===== src/rtl/vedic_mac_accumulator.sv =====
// ----------------------------------------------------------------------------
// vedic_mac_accumulator
//
// Sequential MAC stage behind the combinational 16x16 Vedic multiplier.
// A job starts with a one-cycle start pulse carrying a beat count (len).
// The block then accepts len unsigned products over a valid/ready input port
// and sums them into a saturating ACC_W-bit accumulator. The result is
// offered on a valid/ready output port.
//
// State table:
//   state   | meaning
//   S_IDLE  | waiting for start; last result/overflow remain visible
//   S_ACCUM | accepting product beats (in_ready=1) until remaining hits 0
//   S_HOLD  | result offered (out_valid=1) until out_ready
//
// Ports:
//   i_clk        rising-edge clock
//   i_rst_n      asynchronous active-low reset
//   i_start      one-cycle job start pulse (honoured only in S_IDLE)
//   i_len        beats to accumulate, sampled on accepted start
//   i_prod       unsigned product from the multiplier
//   i_in_valid   i_prod valid this cycle
//   o_in_ready   block accepts i_prod this cycle
//   o_acc_out    accumulated result
//   o_out_valid  o_acc_out holds a completed result
//   i_out_ready  downstream takes the result
//   o_busy       high in S_ACCUM or S_HOLD
//   o_overflow   sticky saturation flag for the current/last result
// ----------------------------------------------------------------------------
module vedic_mac_accumulator #(
    parameter int PROD_W = 32,
    parameter int ACC_W  = 40,
    parameter int LEN_W  = 16
) (
    input  logic              i_clk,
    input  logic              i_rst_n,
    input  logic              i_start,
    input  logic [LEN_W-1:0]  i_len,
    input  logic [PROD_W-1:0] i_prod,
    input  logic              i_in_valid,
    output logic              o_in_ready,
    output logic [ACC_W-1:0]  o_acc_out,
    output logic              o_out_valid,
    input  logic              i_out_ready,
    output logic              o_busy,
    output logic              o_overflow
);

    typedef enum logic [1:0] {
        S_IDLE  = 2'd0,
        S_ACCUM = 2'd1,
        S_HOLD  = 2'd2
    } state_t;

    state_t             r_state;
    logic [ACC_W-1:0]   r_acc;
    logic [LEN_W-1:0]   r_remaining;
    logic               r_in_ready;
    logic               r_out_valid;
    logic               r_busy;
    logic               r_overflow;

    logic [ACC_W:0]     w_sum;
    logic               w_beat;

    // One extra bit so the carry-out flags saturation.
    assign w_sum  = {1'b0, r_acc} + {{(ACC_W + 1 - PROD_W){1'b0}}, i_prod};
    assign w_beat = i_in_valid && r_in_ready;

    always_ff @(posedge i_clk or negedge i_rst_n) begin
        if (!i_rst_n) begin
            r_state     <= S_IDLE;
            r_acc       <= '0;
            r_remaining <= '0;
            r_in_ready  <= 1'b0;
            r_out_valid <= 1'b0;
            r_busy      <= 1'b0;
            r_overflow  <= 1'b0;
        end else begin
            case (r_state)
                S_IDLE: begin
                    if (i_start) begin
                        r_acc       <= '0;
                        r_overflow  <= 1'b0;
                        r_remaining <= i_len;
                        r_busy      <= 1'b1;
                        if (i_len == '0) begin
                            // Empty job: present a zero result immediately.
                            r_state     <= S_HOLD;
                            r_out_valid <= 1'b1;
                        end else begin
                            r_state    <= S_ACCUM;
                            r_in_ready <= 1'b1;
                        end
                    end
                end

                S_ACCUM: begin
                    if (w_beat) begin
                        if (w_sum[ACC_W]) begin
                            r_acc      <= '1;
                            r_overflow <= 1'b1;
                        end else begin
                            r_acc <= w_sum[ACC_W-1:0];
                        end
                        r_remaining <= r_remaining - LEN_W'(1);
                        if (r_remaining == LEN_W'(1)) begin
                            // Final beat: result is valid on this same edge.
                            r_state     <= S_HOLD;
                            r_in_ready  <= 1'b0;
                            r_out_valid <= 1'b1;
                        end
                    end
                end

                S_HOLD: begin
                    if (i_out_ready) begin
                        r_state     <= S_IDLE;
                        r_out_valid <= 1'b0;
                        r_busy      <= 1'b0;
                    end
                end

                default: begin
                    r_state     <= S_IDLE;
                    r_in_ready  <= 1'b0;
                    r_out_valid <= 1'b0;
                    r_busy      <= 1'b0;
                end
            endcase
        end
    end

    assign o_in_ready  = r_in_ready;
    assign o_acc_out   = r_acc;
    assign o_out_valid = r_out_valid;
    assign o_busy      = r_busy;
    assign o_overflow  = r_overflow;

endmodule


===== config.mk =====
export PLATFORM = ihp-sg13g2
export DESIGN_NAME = vedic_mac_accumulator
export DESIGN_NICKNAME = d
export VERILOG_FILES = /design/src/rtl/vedic_mac_accumulator.sv
export SDC_FILE = /design/constraint.sdc
export NUM_CORES = 1
export LEC_CHECK = 0
export BUFFER_PORTS_ARGS = -buffer_cell sg13g2_buf_2
export CORE_ASPECT_RATIO = 1.4
export CORE_MARGIN = 20
export CORE_UTILIZATION = 25
export CTS_BUF_LIST = sg13g2_buf_4 sg13g2_buf_8
export CTS_CLUSTER_DIAMETER = 30
export CTS_CLUSTER_SIZE = 4
export DETAILED_ROUTE_END_ITERATION = 12
export SLEW_MARGIN = 10
export SYNTH_ARGS = -nofsm -noshare
export SYNTH_HDL_FRONTEND = slang
export SYNTH_SLANG_ARGS = --single-unit

===== constraint.sdc =====
create_clock -name i_clk -period 2.1 [get_ports i_clk]
set_clock_uncertainty 0.05 [all_clocks]
set_input_delay 0.21 -clock i_clk [delete_from_list [all_inputs] [get_ports i_clk]]
set_output_delay 0.21 -clock i_clk [all_outputs]
set_load 0.01 [all_outputs]

==> results of run 1 <==
-- registers in the layout, summed over array words and instances, names as in the netlist --
register / cells
o_out_valid: 1
o_acc_out: 40
o_in_ready: 1
o_overflow: 1
o_busy: 1
r_state: 2
r_remaining: 16
-- cells in the final DEF, fill, tap and decap left out, types with 37 or more instances in the layout --
master    instances
nor2_1           73
a21oi_1          52
nand2_1          59
nand3_1          46
buf_2           106
dfrbpq_1         56
inv_1            37
a22oi_1          43
buf_1            96
o21ai_1          84
-- stage by stage --
step | power [mW] | cells
finish | 6.183 | 941
global route | 6.637 | 941
CTS | 6.183 | 932
detailed placement | 5.201 | 913
global placement | 5.169 | 913
floorplan | 4.417 | 795
-- worst min-delay path by stage --
stage,to,startpoint
floorplan,r_remaining[12],r_remaining[12]
global route,r_remaining[1],i_len[1]
detailed placement,o_out_valid,o_out_valid
finish,r_remaining[1],i_len[1]
CTS,r_remaining[1],i_len[1]
global placement,o_out_valid,o_out_valid
-- area by class of cell --
| class | count | area [µm²] |
|---|---|---|
| Timing Repair Buffer | 207 | 1731 |
| Fill cell | 2812 | 28560 |
| Inverter | 35 | 190.5 |
| Clock inverter | 2 | 10.89 |
| Sequential cell | 62 | 3048 |
| Clock buffer | 17 | 401.0 |
| Multi-Input combinational cell | 618 | 6222 |
-- repair_timing --
| action | in CTS | in global routing |
|---|---|---|
| setup endpoints to repair | 1 | 25 |
| gates resized for setup | 0 | 12 |
| setup buffers | 0 | 9 |
| pin swaps | 1 | 15 |
-- metal layers --
layer	wire (µm)	up-vias
Metal1	-	3144
Metal2	14600	2750
Metal3	10650	182
Metal4	1303	0
Metal5	0	-
-- where the power goes --
part / switching (mW) / internal, mW
clock: 0.372 / 0.591
sequential: 0.355 / 2.26
combinational: 1.51 / 1.09
-- worst max-delay path, stage by stage, from the launching register on --
cell and delay, ns:
dfrbpq_1 0.23, a21o_1 0.13, a221oi_1 0.12, and4_1 0.21, nand2_1 0.11, a221oi_1 0.26, nor3_1 0.10, or4_1 0.27
buf_4 0.12, a221oi_1 0.14, a21oi_1 0.10
-- cell families after synthesis --
logic type | synth area share, %
simple gates | 31.10
buf+inv | 10.55
compound gates | 22.53
xor+xnor | 5.197
mux | 1.229
flops | 29.39
==> results.py, run 1 <==
metrics = {
    "detailed_routing": {
        "first_pass_iters": 5,
        "drt-total-wl_um": 26550,
        "avgRoutedWirePerCell_um": 28.21,
        "ant_nets": 0,
        "drtIter0Drc": 464,
        "drc": 0,
        "vias": 6076,
        "vias_per_cell": 6.457,
    },
    "setup_path": {
        "critPathLaunch": "o_acc_out[11]",
        "crit_fanout": 8,
        "crit_path_start_kind": "flop",
        "worst-setup-path-type": "reg -> reg",
        "rr_worst_depth": 10,
        "crit_required_ns": 2.15,
        "worstSetupEndpointType": "flop",
        "r2r-start": "o_acc_out[11]",
        "r2r_setup_slack_ns": 0.12,
        "cp.arrival_ns": 2.02,
        "timing.rr.end": "o_acc_out[36]",
        "crit_path_end": "o_acc_out[36]",
    },
    "synthesis": {
        "synthTopCellsByArea": "dfrbpq_1, o21ai_1, nor2_1, a21oi_1, a22oi_1",
        "yosysTopAreaCell": "dfrbpq_1",
        "ys.flop_type": "dfrbpq_1",
        "ys_warn_count": 1,
        "synth_common_cells": "o21ai_1, nor2_1, dfrbpq_1",
        "ys_seq_area_share_pct": 29.39,
        "syn_inst": 795,
        "ys_types": 33,
        "yosysMostFrequentCell": "o21ai_1",
        "syn_avg_cell_area_um2": 13.00,
        "syn_nets": 848,
        "synth-seq-cells": 62,
        "syn-cell-area_um2": 10330,
        "synth_top_area_share_pct": 29.39,
    },
    "die": {
        "dieWidth_um": 211.8,
        "ios": 97,
        "initial_core_util_pct": 25.73,
        "die_y_um": 280.6,
        "nWellTaps": 0,
        "core-area_um2": 40160,
        "die_area_um2": 59430,
        "rows": 62,
    },
    "placement": {
        "pre_cts_slack_ns": -0.01544,
        "gp_congestion": 0.5160,
        "placed_cell_area_um2": 11090,
        "hpwl_um": 21660,
        "buffer_ports.inserted": 96,
    },
    "grt": {
        "overflow": 0,
        "globalRoutemetal3Util_pct": 8.519,
        "grt-busiest-layer": "Metal2",
        "grt_pass1_vias": 5910,
        "use_metal2_pct": 16.40,
        "grt_pass1_wl_um": 40900,
        "grt_max_degree": 17,
        "grt_use_metal4_pct": 0.2108,
        "grt_usage_pct": 6.041,
        "antenna_found_initial": 0,
    },
    "clock_tree": {
        "cts_buffer_depth": 2,
        "clk_latency_ns": 0.23,
        "cts_made_buffers": 17,
        "cts_sinks": 62,
        "root_buffer": "buf_8",
        "cts_tree": "built",
        "holdBufCountCts": 0,
        "path_clk_slew_ns": 0.03,
        "htreeDepth": 4,
    },
    "sta": {
        "post-route-period-util_pct": 94.12,
        "max_freq_mhz": 505.9,
        "slew_headroom_pct": 88.04,
        "period_minus_slack_ns": 1.976,
        "tightest_slew_ns": 0.2998,
        "setup_violations": 0,
        "setup_ws_ns": 0.1235,
        "hold_ws_ns": 0.1238,
        "hold_viol_final": 0,
        "drv_fanout": 1,
        "final.setup.tns_ns": 0,
        "drv_slew": 0,
    },
    "job": {
        "drv_cap": 0,
    },
    "cells_and_area": {
        "antenna_cells": 0,
        "final_area_um2": 11600,
        "nNetsFinal": 994,
        "utilization_pct": 28.89,
        "area_growth_pct": 12.27,
        "drive_above_1_share_pct": 15.94,
    },
    "power": {
        "vdd_drop_max_mv": 5.781,
        "p_leak_nw": 1820,
        "p_per_area_nw_per_um2": 532.9,
    },
    "status": {
        "status": "finished, violations left",
        "violations": "max-fanout violations",
    },
    "hold_path": {
        "worstHoldPathType": "in -> reg",
        "holdPathStages": 3,
    },
}
No activity file was read; power rests on OpenSTA's default activity.
==> run 2, diff against run 1 <==
==> constraint.sdc (replaced) <==
create_clock -name i_clk -period 2.2 [get_ports i_clk]
set_clock_uncertainty 0.05 [all_clocks]
set_input_delay 0.11 -clock i_clk [delete_from_list [all_inputs] [get_ports i_clk]]
set_output_delay 0.11 -clock i_clk [all_outputs]
set_load 0.01 [all_outputs]
==> run 2 against run 1 <==
  * The run still ends with max-fanout violations unresolved
  * Count of clock-buffer cells in the layout stayed put
  * Via count is 0.61% lower
  * Power is 4.6% lower
  * Combinational power is 4% lower
  * First-iteration DRC count is 25% lower
==> results.py, run 2 (synthesis results as in run 1) <==
metrics = {
    "clock_tree": {
        "cts_sinks": 62,
        "cts_buffer_depth": 2,
        "htreeDepth": 4,
        "clk_latency_ns": 0.23,
        "root_buffer": "buf_8",
        "cts_made_buffers": 17,
        "cts_tree": "built",
        "path_clk_slew_ns": 0.03,
    },
    "setup_path": {
        "worst-setup-path-type": "reg -> reg",
        "worstSetupEndpointType": "flop",
        "r2r_setup_slack_ns": 0.11,
        "rr_worst_depth": 11,
        "crit_path_start_kind": "flop",
        "crit_fanout": 8,
        "crit_required_ns": 2.26,
        "cp.arrival_ns": 2.14,
    },
    "placement": {
        "gp_congestion": 0.5128,
        "hpwl_um": 21630,
        "buffer_ports.inserted": 96,
    },
    "die": {
        "rows": 62,
        "core-area_um2": 40160,
        "die_area_um2": 59430,
        "ios": 97,
        "die_y_um": 280.6,
        "initial_core_util_pct": 25.73,
        "dieWidth_um": 211.8,
        "nWellTaps": 0,
    },
    "cells_and_area": {
        "antenna_cells": 0,
        "final_cell_mix": "buf_2, buf_1, o21ai_1",
        "nNetsFinal": 980,
        "largest_reg_flops": 40,
        "final_common_cell": "buf_2",
        "area_growth_pct": 11.10,
        "drive_above_1_share_pct": 14.89,
        "utilization_pct": 28.59,
    },
    "sta": {
        "max_freq_mhz": 479.6,
        "final.setup.tns_ns": 0,
        "post-route-period-util_pct": 94.78,
        "drv_slew": 0,
        "hold_viol_final": 0,
        "setup_violations": 0,
        "slew_headroom_pct": 85.07,
        "drv_fanout": 1,
        "tightest_slew_ns": 0.3743,
        "period_minus_slack_ns": 2.085,
        "hold_ws_ns": 0.04254,
    },
    "detailed_routing": {
        "first_pass_iters": 5,
        "ant_nets": 0,
        "drt-total-wl_um": 26800,
        "vias_per_cell": 6.515,
        "vias": 6039,
        "drtIter0Drc": 346,
        "avgRoutedWirePerCell_um": 28.91,
        "drc": 0,
    },
    "power": {
        "p_per_area_nw_per_um2": 513.7,
        "p_leak_nw": 1830,
        "vdd_drop_max_mv": 4.964,
    },
    "grt": {
        "grt_pass1_wl_um": 40810,
        "overflow": 0,
        "grt_usage_pct": 6.008,
        "grt_max_degree": 17,
        "grt_pass1_vias": 6002,
        "antenna_found_initial": 0,
    },
    "job": {
        "drv_cap": 0,
    },
    "hold_path": {
        "holdPathStages": 4,
        "worstHoldPathType": "in -> reg",
    },
    "status": {
        "violations": "max-fanout violations",
        "status": "finished, violations left",
    },
}
-- run 2: changes by cell type in the layout (fill, tap and decap cells not counted) --
cell           before  now
buf_4               5    4
dfrbpq_1           56   61
buf_1              96   87
dlygate4sd3_1       0    1
buf_2             106  101
nor2_1             73   74
dfrbpq_2            6    1
nor2_2              1    0
-- run 2: routing by layer --
metal | track usage [%] | wire length [µm]
Metal2 | 16.21 | 15180
Metal3 | 8.519 | 10780
Metal4 | 0.2560 | 839
Metal5 | 0 | 0
-- run 2: area by class of cell --
class                      count  area, µm²
clock buffer                  17      401.0
clock inverter                 2      10.89
fill                        2817      28680
inverter                      35      190.5
multi-input combinational    618       6218
sequential                    62       3039
timing repair buffer         193       1622
-- run 2: worst paths after layout --
check                                 to     startpoint
setup / recovery           o_acc_out[36]  o_acc_out[12]
hold / removal                    o_busy    i_out_ready
setup reg to reg           o_acc_out[36]  o_acc_out[12]
hold reg to reg              o_out_valid    o_out_valid
max in group asynchronous   o_acc_out[4]        i_rst_n
min in group asynchronous  o_acc_out[30]        i_rst_n
-- run 2: worst max-delay path, cell delays in order (launching register included) --
cell	delay, ns
dfrbpq_1	0.23
a21o_1	0.14
a221oi_1	0.19
or2_1	0.15
o21ai_1	0.10
a221oi_1	0.18
buf_2	0.14
nor3_1	0.05
or4_1	0.30
buf_2	0.15
a221oi_1	0.18
a21oi_1	0.10
-- run 2: per-stage QoR --
| step | instances | instance area [µm²] | total power [mW] | setup slack [ns] |
|---|---|---|---|---|
| after detailed placement | 900 | 10990 | 4.962 | -0.01148 |
| after CTS | 920 | 11430 | 5.912 | 0.06188 |
| final | 927 | 11480 | 5.898 | 0.1148 |
| after global routing | 927 | 11480 | 6.326 | -0.006989 |
| after global placement | 900 | 10990 | 4.923 | 0.01221 |
| after floorplan | 795 | 10330 | 4.216 | 0.2770 |
-- run 2: timing repair --
item | 4_1_cts | 5_1_grt
setup buffers | 0 | 7
pin swaps | 0 | 7
hold buffers | 1 | 0
endpoints found under the setup margin | 1 | 16
gates resized for setup | 1 | 2
hold endpoints to repair | 1 | 0
-- run 2: power by group --
| group | total [mW] | switching, mW | internal (mW) |
|---|---|---|---|
| Sequential | 2.48 | 0.326 | 2.15 |
| Clock | 0.928 | 0.362 | 0.564 |
| Combinational | 2.49 | 1.47 | 1.03 |
==> run 3, diff against run 2 <==
==> constraint.sdc (replaced) <==
create_clock -name i_clk -period 2.2 [get_ports i_clk]
set_clock_uncertainty 0.05 [all_clocks]
set_input_delay 0.22 -clock i_clk [delete_from_list [all_inputs] [get_ports i_clk]]
set_output_delay 0.22 -clock i_clk [all_outputs]
set_load 0.01 [all_outputs]
==> run 3 against run 2 <==
  * The flow still finishes with violations (max-fanout violations)
  * Combinational power down 2%
  * Global-route usage down 0.059 points
  * Via count up 1.5%
  * Setup slack better by 0.044 ns
  * Utilization down 0.23 points
  * Critical path type unchanged
  * Largest cell class unchanged
==> results.py, run 3 (synthesis results as in run 1) <==
metrics = {
    "clock_tree": {
        "holdBufCountCts": 0,
        "clk_latency_ns": 0.23,
        "cts_made_buffers": 17,
        "cts_sinks": 62,
        "htreeDepth": 4,
        "cts_buffer_depth": 2,
        "path_clk_slew_ns": 0.03,
        "root_buffer": "buf_8",
        "cts_tree": "built",
    },
    "die": {
        "rows": 62,
        "ios": 97,
        "core-area_um2": 40160,
        "initial_core_util_pct": 25.73,
        "die_y_um": 280.6,
        "nWellTaps": 0,
        "die_area_um2": 59430,
        "dieWidth_um": 211.8,
    },
    "sta": {
        "hold_viol_final": 0,
        "rsz0062_at_grt": "no",
        "post-route-period-util_pct": 92.77,
        "max_freq_mhz": 490.0,
        "drv_slew": 0,
        "tightest_slew_ns": 0.3676,
        "slew_headroom_pct": 85.34,
        "final.setup.tns_ns": 0,
        "drv_fanout": 1,
        "period_minus_slack_ns": 2.041,
        "setup_violations": 0,
    },
    "status": {
        "status": "finished, violations left",
        "violations": "max-fanout violations",
    },
    "grt": {
        "antenna_found_initial": 0,
        "grt_pass1_wl_um": 40310,
        "grt_max_degree": 17,
        "grt_pass1_vias": 5880,
        "grt_usage_pct": 5.949,
        "overflow": 0,
    },
    "setup_path": {
        "crit_required_ns": 2.24,
        "worstSetupEndpointType": "flop",
        "rr_worst_depth": 10,
        "timing.rr.end": "o_acc_out[24]",
        "worst-setup-path-type": "reg -> reg",
        "crit_path_start_kind": "flop",
        "critPathLaunch": "o_acc_out[10]",
        "r2r-start": "o_acc_out[10]",
        "cp.arrival_ns": 2.08,
        "crit_path_end": "o_acc_out[24]",
        "crit_fanout": 8,
        "r2r_setup_slack_ns": 0.16,
    },
    "cells_and_area": {
        "drive_above_1_share_pct": 14.38,
        "final_area_um2": 11390,
        "final_cell_mix": "buf_2, o21ai_1, buf_1",
        "area_growth_pct": 10.22,
        "largest_reg_flops": 40,
        "antenna_cells": 0,
        "final_common_cell": "buf_2",
        "nNetsFinal": 971,
    },
    "power": {
        "p_per_area_nw_per_um2": 510.5,
        "vdd_drop_max_mv": 27.08,
        "p_leak_nw": 1833,
    },
    "placement": {
        "placed_cell_area_um2": 10980,
        "buffer_ports.inserted": 96,
        "gp_congestion": 0.5147,
        "hpwl_um": 21620,
    },
    "detailed_routing": {
        "first_pass_iters": 4,
        "drc": 0,
        "vias_per_cell": 6.678,
        "drtIter0Drc": 465,
        "drt-total-wl_um": 26320,
        "avgRoutedWirePerCell_um": 28.67,
        "ant_nets": 0,
        "vias": 6130,
    },
    "hold_path": {
        "worstHoldPathType": "in -> reg",
        "min_from": "i_len[1]",
    },
    "job": {
        "drv_cap": 0,
    },
}
-- run 3: cell count changes in the layout (fill, tap and decap cells not counted), sizes merged --
cell	previous run	this run
buf	209	201
dlygate4sd3	1	0
-- run 3: worst max-delay path: stages, from the launching register on --
cell and delay [ns]:
dfrbpq_1 0.24, a21o_1 0.14, a221oi_1 0.12, and4_1 0.21, nand2_1 0.12, a221oi_1 0.25
nor3_1 0.09, or4_1 0.32, buf_4 0.15, nand2_1 0.08, nand4_1 0.12
-- run 3: power by group --
part	total [mW]	internal [mW]	switching (mW)
clock	0.899	0.563	0.334
sequential	2.49	2.15	0.339
combinational	2.43	0.994	1.43
total	5.81	3.71	2.11
-- run 3: per-layer routing --
metal / track usage, % / wire length (µm) / up-vias
Metal5: 0 / 0 / -
Metal4: 0.03764 / 722 / 0
Metal3: 8.357 / 10400 / 174
Metal2: 16.37 / 15200 / 2856
Metal1: - / - / 3100
-- run 3: area by class of cell --
| class | instances | area (µm²) |
|---|---|---|
| timing repair buffer | 184 | 1544 |
| multi-input combinational | 618 | 6207 |
| clock inverter | 2 | 10.89 |
| inverter | 35 | 190.5 |
| clock buffer | 17 | 401.0 |
| sequential | 62 | 3037 |
| fill | 2828 | 28770 |
-- run 3: through the flow --
step	util [%]	hold WS [ns]	cells	setup slack (ns)	total power, mW
2_1_floorplan	-	0.2149	795	0.2770	4.216
3_3_place_gp	27.33	0.2248	899	0.1102	4.890
3_5_place_dp	27.33	0.2326	899	0.07106	4.936
4_1_cts	28.36	0.1065	918	0.1097	5.847
5_1_grt	28.36	0.1189	918	0.002810	6.244
6_report	28.36	0.1373	918	0.1591	5.815
-- run 3: worst min-delay path by stage --
stage                      endpoint  slack [ns]  cells after the start
global placement        o_out_valid        0.22                      2
finish               r_remaining[1]        0.14                      3
CTS                  r_remaining[1]        0.11                      3
global route         r_remaining[1]        0.12                      3
detailed placement      o_out_valid        0.23                      2
floorplan           r_remaining[12]        0.21                      2
-- run 3: timing repair --
action / 4_1_cts / 5_1_grt
setup buffers: 0 / 0
endpoints found under the setup margin: 0 / 10
gates resized for setup: 0 / 1
